<file path="config.mk">
export PLATFORM = ihp-sg13g2
export DESIGN_NAME = pc_fetch_unit
export DESIGN_NICKNAME = d
export VERILOG_FILES = /design/src/rtl/cpu_pkg.sv /design/src/rtl/pc_next_sel.sv /design/src/rtl/pc_fetch_unit.sv
export SDC_FILE = /design/constraint.sdc
export NUM_CORES = 1
export LEC_CHECK = 0
export BUFFER_PORTS_ARGS = -buffer_cell sg13g2_buf_2
export CAP_MARGIN = 10
export CORE_MARGIN = 22
export CORE_UTILIZATION = 53
export DETAILED_ROUTE_END_ITERATION = 8
export GPL_TIMING_DRIVEN = 1
export PLACE_DENSITY = 0.83
export SLEW_MARGIN = 20
export SYNTH_ARGS = -nofsm -noshare
export SYNTH_HDL_FRONTEND = slang
export SYNTH_HIERARCHICAL = 1
export SYNTH_SLANG_ARGS = --single-unit
</file>
<file path="constraint.sdc">
create_clock -name i_clk -period 1.6 [get_ports i_clk]
set_input_delay 0.08 -clock i_clk [delete_from_list [all_inputs] [get_ports i_clk]]
set_output_delay 0.08 -clock i_clk [all_outputs]
set_load 0.02 [all_outputs]
</file>
<file path="src/rtl/cpu_pkg.sv">
// Shared types and constants for the Lab4 CPU fetch path.
// Holds the fetch FSM states, PC constants and the word-alignment helper.
package cpu_pkg;

  typedef enum logic [1:0] {
    IDLE   = 2'd0,
    FETCH  = 2'd1,
    HALTED = 2'd2
  } fetch_state_e;

  localparam logic [31:0] PC_INC            = 32'd4;
  localparam logic [31:0] RESET_PC_DEFAULT  = 32'h0000_0000;
  localparam logic [31:0] NOP_INSTR_DEFAULT = 32'h0000_0000;

  // Instructions are word-sized, so the two low address bits are always dropped.
  function automatic logic [31:0] align_word(input logic [31:0] addr);
    return {addr[31:2], 2'b00};
  endfunction

endpackage

</file>
<file path="src/rtl/pc_next_sel.sv">
// Next-PC selection: jump > branch > sequential priority mux.
// Produces a word-aligned target plus a flag when a redirect target was misaligned.
module pc_next_sel
  import cpu_pkg::*;
(
  input  logic        jump,
  input  logic [31:0] jump_target,
  input  logic        branch,
  input  logic [31:0] branch_target,
  input  logic [31:0] seq_pc,
  output logic [31:0] next_pc,
  output logic        redirect,
  output logic        misalign
);

  logic [31:0] raw_target;

  always_comb begin
    raw_target = seq_pc;
    redirect   = 1'b0;
    if (jump) begin
      raw_target = jump_target;
      redirect   = 1'b1;
    end else if (branch) begin
      raw_target = branch_target;
      redirect   = 1'b1;
    end
  end

  // Sequential values come straight from the adder and are never flagged.
  assign next_pc  = align_word(raw_target);
  assign misalign = redirect && (raw_target[1:0] != 2'b00);

endmodule

</file>
<file path="src/rtl/pc_fetch_unit.sv">
// PC register and instruction-fetch sequencer with imem req/ack handshake.
// Redirects that land while a fetch is in flight are parked until that fetch's ack.
module pc_fetch_unit
  import cpu_pkg::*;
#(
  parameter logic [31:0] RESET_PC  = RESET_PC_DEFAULT,
  parameter logic [31:0] NOP_INSTR = NOP_INSTR_DEFAULT
) (
  input  logic        i_clk,
  input  logic        i_rst_n,
  input  logic [31:0] i_pc_plus4,
  input  logic        i_branch_taken,
  input  logic [31:0] i_branch_target,
  input  logic        i_jump,
  input  logic [31:0] i_jump_target,
  input  logic        i_stall,
  input  logic        i_halt,
  input  logic        i_imem_ack,
  input  logic [31:0] i_imem_rdata,
  output logic [31:0] o_pc,
  output logic        o_imem_req,
  output logic [31:0] o_instr,
  output logic [31:0] o_instr_pc,
  output logic        o_instr_valid,
  output logic        o_misalign,
  output logic        o_halted
);

  localparam logic [31:0] RESET_PC_ALIGNED = align_word(RESET_PC);

  fetch_state_e state;
  fetch_state_e state_next;

  logic [31:0] pc;
  logic [31:0] pend_target;
  logic        pend_valid;
  logic        halt_pend;
  logic [31:0] instr;
  logic [31:0] instr_pc;
  logic        instr_valid;
  logic        misalign;

  logic        imem_req;
  logic        halted;
  logic [31:0] sel_target;
  logic        sel_redirect;
  logic        sel_misalign;
  logic        ack_taken;
  logic        halt_seen;
  logic        halt_now;

  pc_next_sel u_next_sel (
    .jump          (i_jump),
    .jump_target   (i_jump_target),
    .branch        (i_branch_taken),
    .branch_target (i_branch_target),
    .seq_pc        (i_pc_plus4),
    .next_pc       (sel_target),
    .redirect      (sel_redirect),
    .misalign      (sel_misalign)
  );

  // An ack only counts while a request is actually outstanding.
  assign ack_taken = imem_req && i_imem_ack;
  assign halt_seen = i_halt || halt_pend;
  assign halt_now  = halt_seen && (ack_taken || !imem_req);

  always_ff @(posedge i_clk or negedge i_rst_n) begin
    if (!i_rst_n) begin
      state <= IDLE;
    end else begin
      state <= state_next;
    end
  end

  always_comb begin
    state_next = state;
    unique case (state)
      IDLE:    state_next = FETCH;
      FETCH:   if (halt_now) state_next = HALTED;
      HALTED:  state_next = HALTED;
      default: state_next = IDLE;
    endcase
  end

  always_comb begin
    imem_req = 1'b0;
    halted   = 1'b0;
    unique case (state)
      FETCH:   imem_req = !i_stall;
      HALTED:  halted   = 1'b1;
      default: ;
    endcase
  end

  // A parked redirect squashes the in-flight fetch when its ack finally returns.
  always_ff @(posedge i_clk or negedge i_rst_n) begin
    if (!i_rst_n) begin
      pc          <= RESET_PC_ALIGNED;
      pend_target <= 32'd0;
      pend_valid  <= 1'b0;
      halt_pend   <= 1'b0;
      instr       <= NOP_INSTR;
      instr_pc    <= 32'd0;
      instr_valid <= 1'b0;
      misalign    <= 1'b0;
    end else begin
      instr_valid <= 1'b0;
      misalign    <= 1'b0;
      if (state == FETCH) begin
        misalign <= sel_misalign;
        if (ack_taken) begin
          pend_valid <= 1'b0;
          halt_pend  <= 1'b0;
          if (sel_redirect) begin
            pc <= sel_target;
          end else if (pend_valid) begin
            pc <= pend_target;
          end else begin
            pc          <= sel_target;
            instr       <= i_imem_rdata;
            instr_pc    <= pc;
            instr_valid <= 1'b1;
          end
        end else if (imem_req) begin
          if (sel_redirect) begin
            pend_target <= sel_target;
            pend_valid  <= 1'b1;
          end
          if (i_halt) begin
            halt_pend <= 1'b1;
          end
        end else begin
          pend_valid <= 1'b0;
          halt_pend  <= 1'b0;
          if (sel_redirect) begin
            pc <= sel_target;
          end else if (pend_valid) begin
            pc <= pend_target;
          end
        end
      end
    end
  end

  assign o_pc          = pc;
  assign o_imem_req    = imem_req;
  assign o_instr       = instr;
  assign o_instr_pc    = instr_pc;
  assign o_instr_valid = instr_valid;
  assign o_misalign    = misalign;
  assign o_halted      = halted;

endmodule

</file>
==> summary.md, run 1 <==
| Metric | Value |
|---|---|
| Die Area | 38900 um2 |
| R2r setup slk | 0.16 ns |
| R2R Path Start | state[1]$_DFFE_PN0P_ |
| Area delta synth->final | 30.7% |
| GR Layer Usage Metal3 | 16.2% |
| CTS tree | built |
| Metal4 usage | 0.0805% |
| Failing checks | max-fanout violations |
| Leakage | 0.592 uW |
| Routability cong. | 0.633 |
| CP peak stage delay | 0.36 ns |
| Drt first pass iters | 4 |
| Root Driver | buf_8 |
| Most frequent cell after synthesis | mux2_1 |
| Std cell rows | 40 |
| Max-fanout violation count | 1 |
| Ant diodes | 0 |
| Die width | 197 um |
| Hold Path Class | input port to register |
| CP arrival | 1.68 ns |
| Critical-path cell with the highest stage delay | nand3_1 |
| Metal2 Resource Use GR | 26.5% |
| Max cap viols | 0 |
| Post-synthesis sequential area ratio | 52.7% |
| Mapped Cells | 536 |
| Setup tns final | 0 ns |
| Critical-path cell list | nand2b_2 -> nor2_2 -> nand3_1 -> buf_4 -> buf_2 -> mux2_1 |
| Crit path buf inv count | 2 |
| Hold Startpoint | i_jump_target[25] |
| Worst path required time | 1.84 ns |
| Initial Util | 53.8% |
| Gr busiest metal | Metal2 |
| Final hold vios | 0 |
| Core region area | 23200 um2 |
| Pin count of the biggest net entering global routing | 17 |
| CP top delay family | simple AND/OR/NAND/NOR gates |
| Synth top area cells | dfrbpq_1, mux2_1, buf_8 |
| Final worst path period need | 1.44 ns |
| Vias per cell | 6.27 |
| Peak VDD IR | 0.0165 V |
| Worst skew pair latency | 0.36 ns |
| Layout cell share with drive strength beyond 1 | 33.4% |
| Post-synth top area cell | dfrbpq_1 |
| Tap cell instance count | 0 |
| Overflow after GRT | 0 |
| Initial antenna violation count | 0 |
| CTS max path bufs | 3 |
| Tcrit/Tclk final | 89.7% |
| DRT Wirelength | 30700 um |
| Synthesized flop and latch total | 134 |
| Actual slew at the worst max-slew pin | 0.407 ns |
| Synth Flop Type | dfrbpq_1 |
| H-tree depth | 5 |
| DR DRC count | 0 |
| Worst setup EP type | register |
| Crit-path max FO | 8 |
| Vias in the first global route | 5895 |
| Reg2Reg Depth | 6 |
| Vert. Die Dim | 197 um |
| Startpoint Class | register |
| Power per cell area | 937 nW/um2 |
| Status | finished with violations |
| Fin. max-slew vios | 0 |
| DR iter-0 viols | 270 |
| Clk sinks | 134 |
| DR vias | 5645 |
| Hold path depth | 3 |
| CTS resizes | 0 |
| Worst hold endpoint | pend_target[25]$_DFFE_PN0P_ |
| IO buf count | 232 |
| Yosys top cell area share | 52.7% |
| Ys Warns | 4 |
| Final HPWL DP | 22800 um |
| Clock-pin transition on the worst setup and hold timing paths | 0.03 ns |
| Pre-CTS WS | 0.211 ns |
| Setup violators final | 0 |
| CTS buffer count | 49 |
| First-pass GRT wire length | 45400 um |
| Drt wl/cell | 34.0 um |
| Final ANT Viol Nets | 0 |
| Yosys cell types | 26 |
| Mapped cell area | 12500 um2 |
| Clock skew | 0.00573 ns |
| Crit path kind | register to register |
| RSZ-0062 raised after global routing | false |
| Top cell types by occurrence after synthesis | mux2_1, dfrbpq_1, a21oi_1 |
| # hold bufs at CTS | 36 |
| Final net count | 1032 |
| # IOs | 235 |
| Setup bufs post-CTS | 0 |
| Critical R2R Capture | o_instr[17]$_DFFE_PN0P_ |
| Max_slew headroom | 83.8% |
| Achievable Freq | 697 MHz |
| Mapped Avg Cell Area | 23.3 um2 |
| Final worst setup slack | 0.165 ns |
| Gr usage total | 10.4% |
| Total Power | 15300 uW |
stage by stage:
step                cells  hold WS [ns]  cell area (um2)  utilization [%]
finish                901        0.0240            16300             70.3
global route          901       0.00463            16300             70.3
CTS                   900       0.00364            16300             70.3
detailed placement    809         0.275            14100             61.1
global placement      809         0.257            14100             61.1
floorplan             537         0.177            12500                -
layer usage:
layer	vias up	part of all wire [%]	wire [um]
Metal1	2796	-	-
Metal2	2659	52	16000
Metal3	190	44	13600
Metal4	0	3.4	1030
Metal5	-	0	0
cells in the final DEF (no fill, tap or decap):
cell type	instances
dlygate4sd3_1	37
tielo	2
buf_16	16
nand2b_2	1
and2_1	1
mux2_1	154
buf_1	82
nand2_1	1
nand2b_1	1
or2_1	2
buf_4	2
nand3_1	1
a21oi_1	67
o21ai_1	35
buf_2	243
mux2_2	2
nand2_2	1
nor2_2	1
nor2_1	7
nor2b_1	35
nor4_2	1
buf_8	33
or4_2	1
inv_1	9
dfrbpq_1	134
a221oi_1	32
worst min-delay path, delay by kind of cell:
| kind | cells | cell delay, ns |
|---|---|---|
| muxes | 2 | 0.19 |
| buffers and inverters | 1 | 0.05 |
logic make-up after synthesis:
group	share of synthesized area, %
buffers and inverters	9.40
other	0.0582
AOI/OAI and AO/OA	11.2
and+or+nand+nor	3.97
DFF	52.7
muxes	22.7
sequential cells by signal, summed over array words and instances (netlist names):
name	cells
halt_pend	1
o_pc	32
o_instr_pc	32
o_instr	32
o_misalign	1
state	2
pend_target	32
pend_valid	1
o_instr_valid	1
how the worst max path moves through the flow:
stage / start / end / slack (ns) / cells after the start
after floorplan: i_jump / o_instr[0]$_DFFE_PN0P_ / 0.40 / 10
after global placement: i_branch_taken / o_instr[17]$_DFFE_PN0P_ / 0.25 / 7
after detailed placement: i_branch_taken / o_pc[24]$_DFFE_PN0P_ / 0.21 / 9
after CTS: state[1]$_DFFE_PN0P_ / o_instr_pc[4]$_DFFE_PN0P_ / 0.18 / 6
after global routing: state[1]$_DFFE_PN0P_ / o_instr[17]$_DFFE_PN0P_ / 0.06 / 6
final: state[1]$_DFFE_PN0P_ / o_instr[17]$_DFFE_PN0P_ / 0.16 / 6
report_power, final:
| part | internal [uW] | switching, uW |
|---|---|---|
| clock network | 2970 | 1210 |
| logic | 1780 | 1970 |
| registers | 6700 | 634 |
| total | 11400 | 3810 |
layout make-up:
type | instances | area, um2
fillers | 948 | 6870
flip-flops and latches | 134 | 6560
multi-input cells | 343 | 4720
repair buffers | 364 | 3430
clock buffers | 49 | 1500
clock inverters | 6 | 32.7
inverters | 3 | 16.3
tie cells | 2 | 14.5
Note: power is estimated with default switching activity, not from simulation.
==> run 2: changes to the inputs <==
- BUFFER_PORTS_ARGS: -buffer_cell sg13g2_buf_2 -> unset
- CORE_UTILIZATION: 53 -> 55
- DONT_BUFFER_PORTS: unset -> 1
- MAX_ROUTING_LAYER: unset -> Metal4
- PLACE_DENSITY: 0.83 -> 0.73
==> run 2 against run 1 <==
Compared with the run above:
- the run ends with negative hold slack, max-fanout violations unresolved
- final area decreased by 9.3%
- critical path type unchanged
- maximum frequency decreased by 5.8%
- hold slack got worse by 0.040 ns
- global-route usage increased by 3.2 points
- count of clock-buffer cells in the layout unchanged
- core utilization decreased by 3.7 points
- critical path depth unchanged
==> summary.md, run 2 (same netlist as run 1, synthesis figures left out) <==
| Metric | Value |
|---|---|
| Status | finished with violations (unchanged) |
| Failing checks | negative hold slack, max-fanout violations (was max-fanout violations) |
| Worst path required time | 1.84 ns (about the same) |
| Setup tns final | 0 ns (unchanged) |
| Peak VDD IR | 0.00999 V (was 0.0165 V) |
| R2R Path Start | state[1]$_DFFE_PN0P_ (unchanged) |
| Actual slew at the worst max-slew pin | 0.780 ns (was 0.407 ns) |
| Critical-path cell list | nand2b_2 -> or4_2 -> buf_1 -> a221oi_1 -> dlygate4sd3_1 -> a21oi_1 (was nand2b_2 -> nor2_2 -> nand3_1 -> buf_4 -> buf_2 -> mux2_1) |
| Tcrit/Tclk final | 95.2% (was 89.7%) |
| RSZ-0062 raised after global routing | false (unchanged) |
| Final HPWL DP | 19700 um (was 22800 um) |
| # IOs | 235 (unchanged) |
| Critical R2R Capture | o_pc[16]$_DFFE_PN0P_ (was o_instr[17]$_DFFE_PN0P_) |
| Fill cells | 906 (was 948) |
| CTS max path bufs | 3 (unchanged) |
| Worst skew pair latency | 0.37 ns (was 0.36 ns) |
| Reg2Reg Depth | 6 (unchanged) |
| Pin count of the biggest net entering global routing | 135 (was 17) |
| Max_slew headroom | 68.9% (was 83.8%) |
| Core region area | 22100 um2 (was 23200 um2) |
| Non-filler instance count after layout | 687 (was 901) |
| R2r setup slk | 0.08 ns (was 0.16 ns) |
| Hold path depth | 2 (was 3) |
| Tap cell instance count | 0 (unchanged) |
| Crit path buf inv count | 2 (unchanged) |
| H-tree depth | 5 (unchanged) |
| Initial Util | 56.3% (was 53.8%) |
| Initial antenna violation count | 0 (unchanged) |
| Root Driver | buf_8 (unchanged) |
| Vias per cell | 7.04 (was 6.27) |
| Final ANT Viol Nets | 0 (unchanged) |
| Ant diodes | 0 (unchanged) |
| Most common cell after layout, fill and taps aside | mux2_1 (was buf_2) |
| Die width | 195 um (was 197 um) |
| Critical-path cell with the highest stage delay | dlygate4sd3_1 (was nand3_1) |
| Leakage | 0.615 uW (was 0.592 uW) |
| CTS tree | built (unchanged) |
| Startpoint Class | register (unchanged) |
| Gr usage total | 13.6% (was 10.4%) |
| CTS buffer count | 49 (unchanged) |
| Drt first pass iters | 5 (was 4) |
| DR DRC count | 0 (unchanged) |
| Placed cells | 541 (was 809) |
| Max-fanout violation count | 4 (was 1) |
| Final net count | 818 (was 1032) |
| CP arrival | 1.77 ns (was 1.68 ns) |
| Std cell rows | 39 (was 40) |
| Vias in the first global route | 5055 (was 5895) |
| Power per cell area | 983 nW/um2 (was 937 nW/um2) |
| Max cap viols | 0 (unchanged) |
| Crit-path max FO | 4 (was 8) |
| Die Area | 37800 um2 (was 38900 um2) |
| DR vias | 4838 (was 5645) |
| Hold Startpoint | i_jump (was i_jump_target[25]) |
| CP peak stage delay | 0.42 ns (was 0.36 ns) |
| DRT Wirelength | 28600 um (was 30700 um) |
| Layout cell share with drive strength beyond 1 | 9.75% (was 33.4%) |
| Final hold slack | -0.0156 ns (was 0.0240 ns) |
| Final hold vios | 15 (was 0) |
| Achievable Freq | 657 MHz (was 697 MHz) |
| Hold Path Class | input port to register (unchanged) |
| Vert. Die Dim | 195 um (was 197 um) |
| First-pass GRT wire length | 41400 um (was 45400 um) |
| Most frequent cells in the layout | mux2_1, dfrbpq_1, dlygate4sd3_1 (was buf_2, mux2_1, dfrbpq_1) |
| Setup violators final | 0 (unchanged) |
| Worst hold endpoint | pend_target[22]$_DFFE_PN0P_ (was pend_target[25]$_DFFE_PN0P_) |
| Crit path kind | register to register (unchanged) |
| IO buf count | 0 (was 232) |
| Overflow after GRT | 0 (unchanged) |
| Final worst path period need | 1.52 ns (was 1.44 ns) |
| DR iter-0 viols | 302 (was 270) |
| Area delta synth->final | 18.5% (was 30.7%) |
| Clock-pin transition on the worst setup and hold timing paths | 0.03 ns (about the same) |
| Routability cong. | 0.821 (was 0.633) |
| Fin. max-slew vios | 0 (unchanged) |
| Worst setup EP type | register (unchanged) |
| Clk sinks | 134 (unchanged) |
| Drt wl/cell | 41.6 um (was 34.0 um) |
| Clock skew | 0.00682 ns (was 0.00573 ns) |
| CP top delay family | buffers and inverters (was simple AND/OR/NAND/NOR gates) |
## run 2: cell count changes in the layout (fill, tap and decap cells not counted), sizes merged
cell         change
buf            -257
dlygate4sd3     +43
## run 2: worst max path at each step
stage                                 endpoint  depth (start not counted)  slack [ns]            startpoint
finish                    o_pc[16]$_DFFE_PN0P_                          6        0.08  state[1]$_DFFE_PN0P_
global route              o_pc[16]$_DFFE_PN0P_                          6       0.004  state[1]$_DFFE_PN0P_
CTS                        o_pc[8]$_DFFE_PN0P_                          7        0.04  state[0]$_DFFE_PN0P_
detailed placement  pend_target[5]$_DFFE_PN0P_                          6        0.23  state[0]$_DFFE_PN0P_
global placement    pend_target[6]$_DFFE_PN0P_                          6        0.29  state[0]$_DFFE_PN0P_
floorplan               o_instr[0]$_DFFE_PN0P_                         10        0.40                i_jump
## run 2: metal layers
layer   wire length, um  global-route usage (%)  up-vias
Metal1                -                       -     2372
Metal2            14400                    23.6     2324
Metal3            13400                    16.1      142
Metal4              808                   0.256        0
Metal5                0                       -        -
## run 2: worst register-to-register path, stage by stage (launching register included)
cell,delay (ns)
dfrbpq_1,0.20
nand2b_2,0.15
or4_2,0.30
buf_1,0.13
a221oi_1,0.15
dlygate4sd3_1,0.42
a21oi_1,0.06
## run 2: where the power goes
part	internal (uW)	switching [uW]	total (uW)
Combinational	1250	870	2120
Clock	2970	1220	4190
Sequential	6710	1490	8190
Total	10900	3580	14500
## run 2: layout make-up
cell class / count / area (um2) / share of cell area (%)
timing repair buffer: 150 / 1910 / 12.9
sequential: 134 / 6560 / 44.5
clock buffer: 49 / 1500 / 10.2
multi-input combinational: 343 / 4720 / 32.0
clock inverter: 6 / 32.7 / 0.221
inverter: 3 / 16.3 / 0.111
tie: 2 / 14.5 / 0.0983
## run 2: stage by stage
step / worst slack [ns] / instance area (um2) / power (uW) / utilization (%)
6_report: 0.0768 / 14800 / 14500 / 66.7
5_1_grt: 0.00438 / 14800 / 15100 / 66.7
4_1_cts: 0.0380 / 14600 / 14500 / 65.8
3_5_place_dp: 0.226 / 11800 / 10100 / 53.1
3_3_place_gp: 0.292 / 11800 / 9950 / 53.1
2_1_floorplan: 0.396 / 12500 / 9570 / -
## run 2: repair_timing
item                                    CTS  global route
endpoints found under the setup margin    0             4
setup buffers                             0             2
hold endpoints to repair                160            43
resized for setup                         0             3
hold buffers                             78             4
==> run 3: changes to the inputs <==
- CORE_MARGIN: 22 -> unset
- HOLD_SLACK_MARGIN: unset -> 0.02
- PLACE_DENSITY: 0.73 -> 0.75
==> run 3 against run 2 <==
Compared with the run above:
- the flow finishes with violations (max-fanout violations)
- core utilization is 0.34 points higher
- critical path depth rose by 2
- sequential share of layout area is 0.22 points lower
- non-clock buffer count rose by 2
- via count shrank 1.1%
- die area fell by 9.0%
- register-to-register slack improved by 0.19 ns
- flip-flop and latch count stayed put
- combinational power shrank 2%
- global-route usage rose by 0.56 points
- critical endpoint is now o_pc[14]$_DFFE_PN0P_
- wire length is 4.0% lower
- final cell count is 0.29% higher
==> summary.md, run 3 (same netlist as run 1, synthesis figures left out) <==
| Metric | Value |
|---|---|
| Worst skew pair latency | 0.36 ns (was 0.37 ns) |
| Die Area | 34400 um2 (was 37800 um2) |
| Gr usage total | 14.1% (was 13.6%) |
| Final net count | 820 (was 818) |
| Setup violators final | 0 (unchanged) |
| Internal | 10900 uW (about the same) |
| Vert. Die Dim | 186 um (was 195 um) |
| Root Driver | buf_8 (unchanged) |
| Peak VDD IR | 0.00978 V (was 0.00999 V) |
| Initial antenna violation count | 0 (unchanged) |
| H-tree depth | 5 (unchanged) |
| Crit path kind | input port to register (was register to register) |
| Ant diodes | 0 (unchanged) |
| Comb pwr share | 14.4% (was 14.6%) |
| Achievable Freq | 687 MHz (was 657 MHz) |
| Tcrit/Tclk final | 91.0% (was 95.2%) |
| IO buf count | 0 (unchanged) |
| Routability cong. | 0.732 (was 0.821) |
| CTS max path bufs | 3 (unchanged) |
| RSZ-0062 raised after global routing | false (unchanged) |
| Most common cell after layout, fill and taps aside | mux2_1 (unchanged) |
| Layout cell share with drive strength beyond 1 | 10.2% (was 9.75%) |
| Initial Util | 56.3% (unchanged) |
| Fin. max-slew vios | 0 (unchanged) |
| Final ANT Viol Nets | 0 (unchanged) |
| Pin count of the biggest net entering global routing | 135 (unchanged) |
| DR iter-0 viols | 253 (was 302) |
| Clock-pin transition on the worst setup and hold timing paths | 0.02 ns (was 0.03 ns) |
| Worst path required time | 1.83 ns (was 1.84 ns) |
| DR vias | 4785 (was 4838) |
| Overflow after GRT | 0 (unchanged) |
| First-pass GRT wire length | 39400 um (was 41400 um) |
| Actual slew at the worst max-slew pin | 0.270 ns (was 0.780 ns) |
| Setup tns final | 0 ns (unchanged) |
| Metal3 WL | 13000 um (was 13400 um) |
| Leakage | 0.608 uW (was 0.615 uW) |
| CTS buffer count | 49 (unchanged) |
| DR DRC count | 0 (unchanged) |
| Tap cell instance count | 0 (unchanged) |
| Placed cells | 542 (was 541) |
| Final HPWL DP | 18600 um (was 19700 um) |
| Fill cells | 918 (was 906) |
| Setup bufs post-CTS | 0 (unchanged) |
| Crit path from | i_stall (was state[1]$_DFFE_PN0P_) |
| Final worst path period need | 1.46 ns (was 1.52 ns) |
| Clk sinks | 134 (unchanged) |
| Failing checks | max-fanout violations (was negative hold slack, max-fanout violations) |
| Startpoint Class | input port (was register) |
| Hold Startpoint | i_jump (unchanged) |
| Max-fanout violation count | 4 (unchanged) |
| Max_slew headroom | 89.2% (was 68.9%) |
| Crit-path max FO | 8 (was 4) |
| Drt wl/cell | 39.8 um (was 41.6 um) |
| Wire length on Metal2 | 14000 um (was 14400 um) |
| # IOs | 235 (unchanged) |
| Vias in the first global route | 5083 (was 5055) |
| NetSw | 3520 uW (was 3580 uW) |
| Clock share of power | 29.0% (was 28.9%) |
| Sequential power share | 56.5% (about the same) |
| Core region area | 22100 um2 (unchanged) |
| Net Sw Frac | 24.4% (was 24.7%) |
| Routed wl Metal4 | 378 um (was 808 um) |
| Area delta synth->final | 19.1% (was 18.5%) |
| # hold bufs at CTS | 77 (was 78) |
| Worst setup EP type | register (unchanged) |
| Most frequent cells in the layout | mux2_1, dfrbpq_1, dlygate4sd3_1 (unchanged) |
| Power per cell area | 972 nW/um2 (was 983 nW/um2) |
| Vias per cell | 6.94 (was 7.04) |
| Drt first pass iters | 4 (was 5) |
| Clock skew | 0.00626 ns (was 0.00682 ns) |
| Final Core Density | 67.0% (was 66.7%) |
| Non-filler instance count after layout | 689 (was 687) |
| Final hold vios | 0 (was 15) |
| R2R Path Start | state[1]$_DFFE_PN0P_ (unchanged) |
| Die width | 186 um (was 195 um) |
| Max cap viols | 0 (unchanged) |
| Std cell rows | 39 (unchanged) |
| Hold Path Class | input port to register (unchanged) |
| CP arrival | 1.69 ns (was 1.77 ns) |
| CTS tree | built (unchanged) |
| CTS resizes | 0 (unchanged) |
| DRT Wirelength | 27400 um (was 28600 um) |
| Status | finished with violations (unchanged) |
run 3: cell count changes in the layout (fill, tap and decap cells not counted):
cell	before	now
buf_1	60	58
buf_2	7	8
nor2b_1	34	35
buf_4	1	2
buf_16	18	19
buf_8	33	34
nor2b_2	1	0
run 3: layer usage:
layer	track usage, %	vias to the layer above	share of wire (%)
Metal1	-	2372	-
Metal2	24.4	2326	51
Metal3	17.0	87	48
Metal4	0.130	0	1.4
Metal5	-	-	0
run 3: per-stage QoR:
| stage | power (uW) | cell area (um2) | setup WS (ns) | hold WS (ns) |
|---|---|---|---|---|
| after floorplan | 9570 | 12500 | 0.396 | 0.177 |
| after global placement | 9920 | 11800 | 0.330 | 0.202 |
| after detailed placement | 10000 | 11800 | 0.264 | 0.212 |
| after CTS | 14400 | 14600 | 0.0495 | -0.122 |
| after global routing | 14900 | 14800 | 0.0854 | 0.0319 |
| final | 14400 | 14800 | 0.144 | 0.0207 |
run 3: path summary, 6_finish.rpt:
check                           slack [ns]                     endpoint  cells past startpoint
worst max register to register        0.27      o_instr[11]$_DFFE_PN0P_                      7
worst min register to register        0.27         state[0]$_DFFE_PN0P_                      1
max in group asynchronous             0.52          o_pc[9]$_DFFE_PN0P_                      4
worst min-delay path                  0.02  pend_target[15]$_DFFE_PN0P_                      2
worst max-delay path                  0.14         o_pc[14]$_DFFE_PN0P_                      8
min in group asynchronous             0.41  pend_target[21]$_DFFE_PN0P_                      2
run 3: power by group through the flow:
| stage | clock [uW] | sequential (uW) | combinational (uW) |
|---|---|---|---|
| after floorplan | 0 | 7780 | 1780 |
| after CTS | 4190 | 8180 | 1990 |
| after global placement | 0 | 8170 | 1740 |
| after detailed placement | 0 | 8210 | 1810 |
| final | 4190 | 8150 | 2080 |
| after global routing | 4360 | 8290 | 2290 |
run 3: final cells by class:
class,instances,area [um2],share of cell area (%)
clock buffers,49,1500,10.1
multi-input cells,343,4720,31.8
clock inverters,6,32.7,0.220
inverters,3,16.3,0.110
tie cells,2,14.5,0.0978
flip-flops and latches,134,6560,44.2
repair buffers,152,1990,13.4
run 3: worst max-delay path, cell delays in order:
cell           delay, ns
dlygate4sd3_1       0.42
buf_1               0.14
buf_1               0.18
nor4_2              0.30
buf_2               0.21
buf_2               0.17
o21ai_1             0.10
a21oi_1             0.09
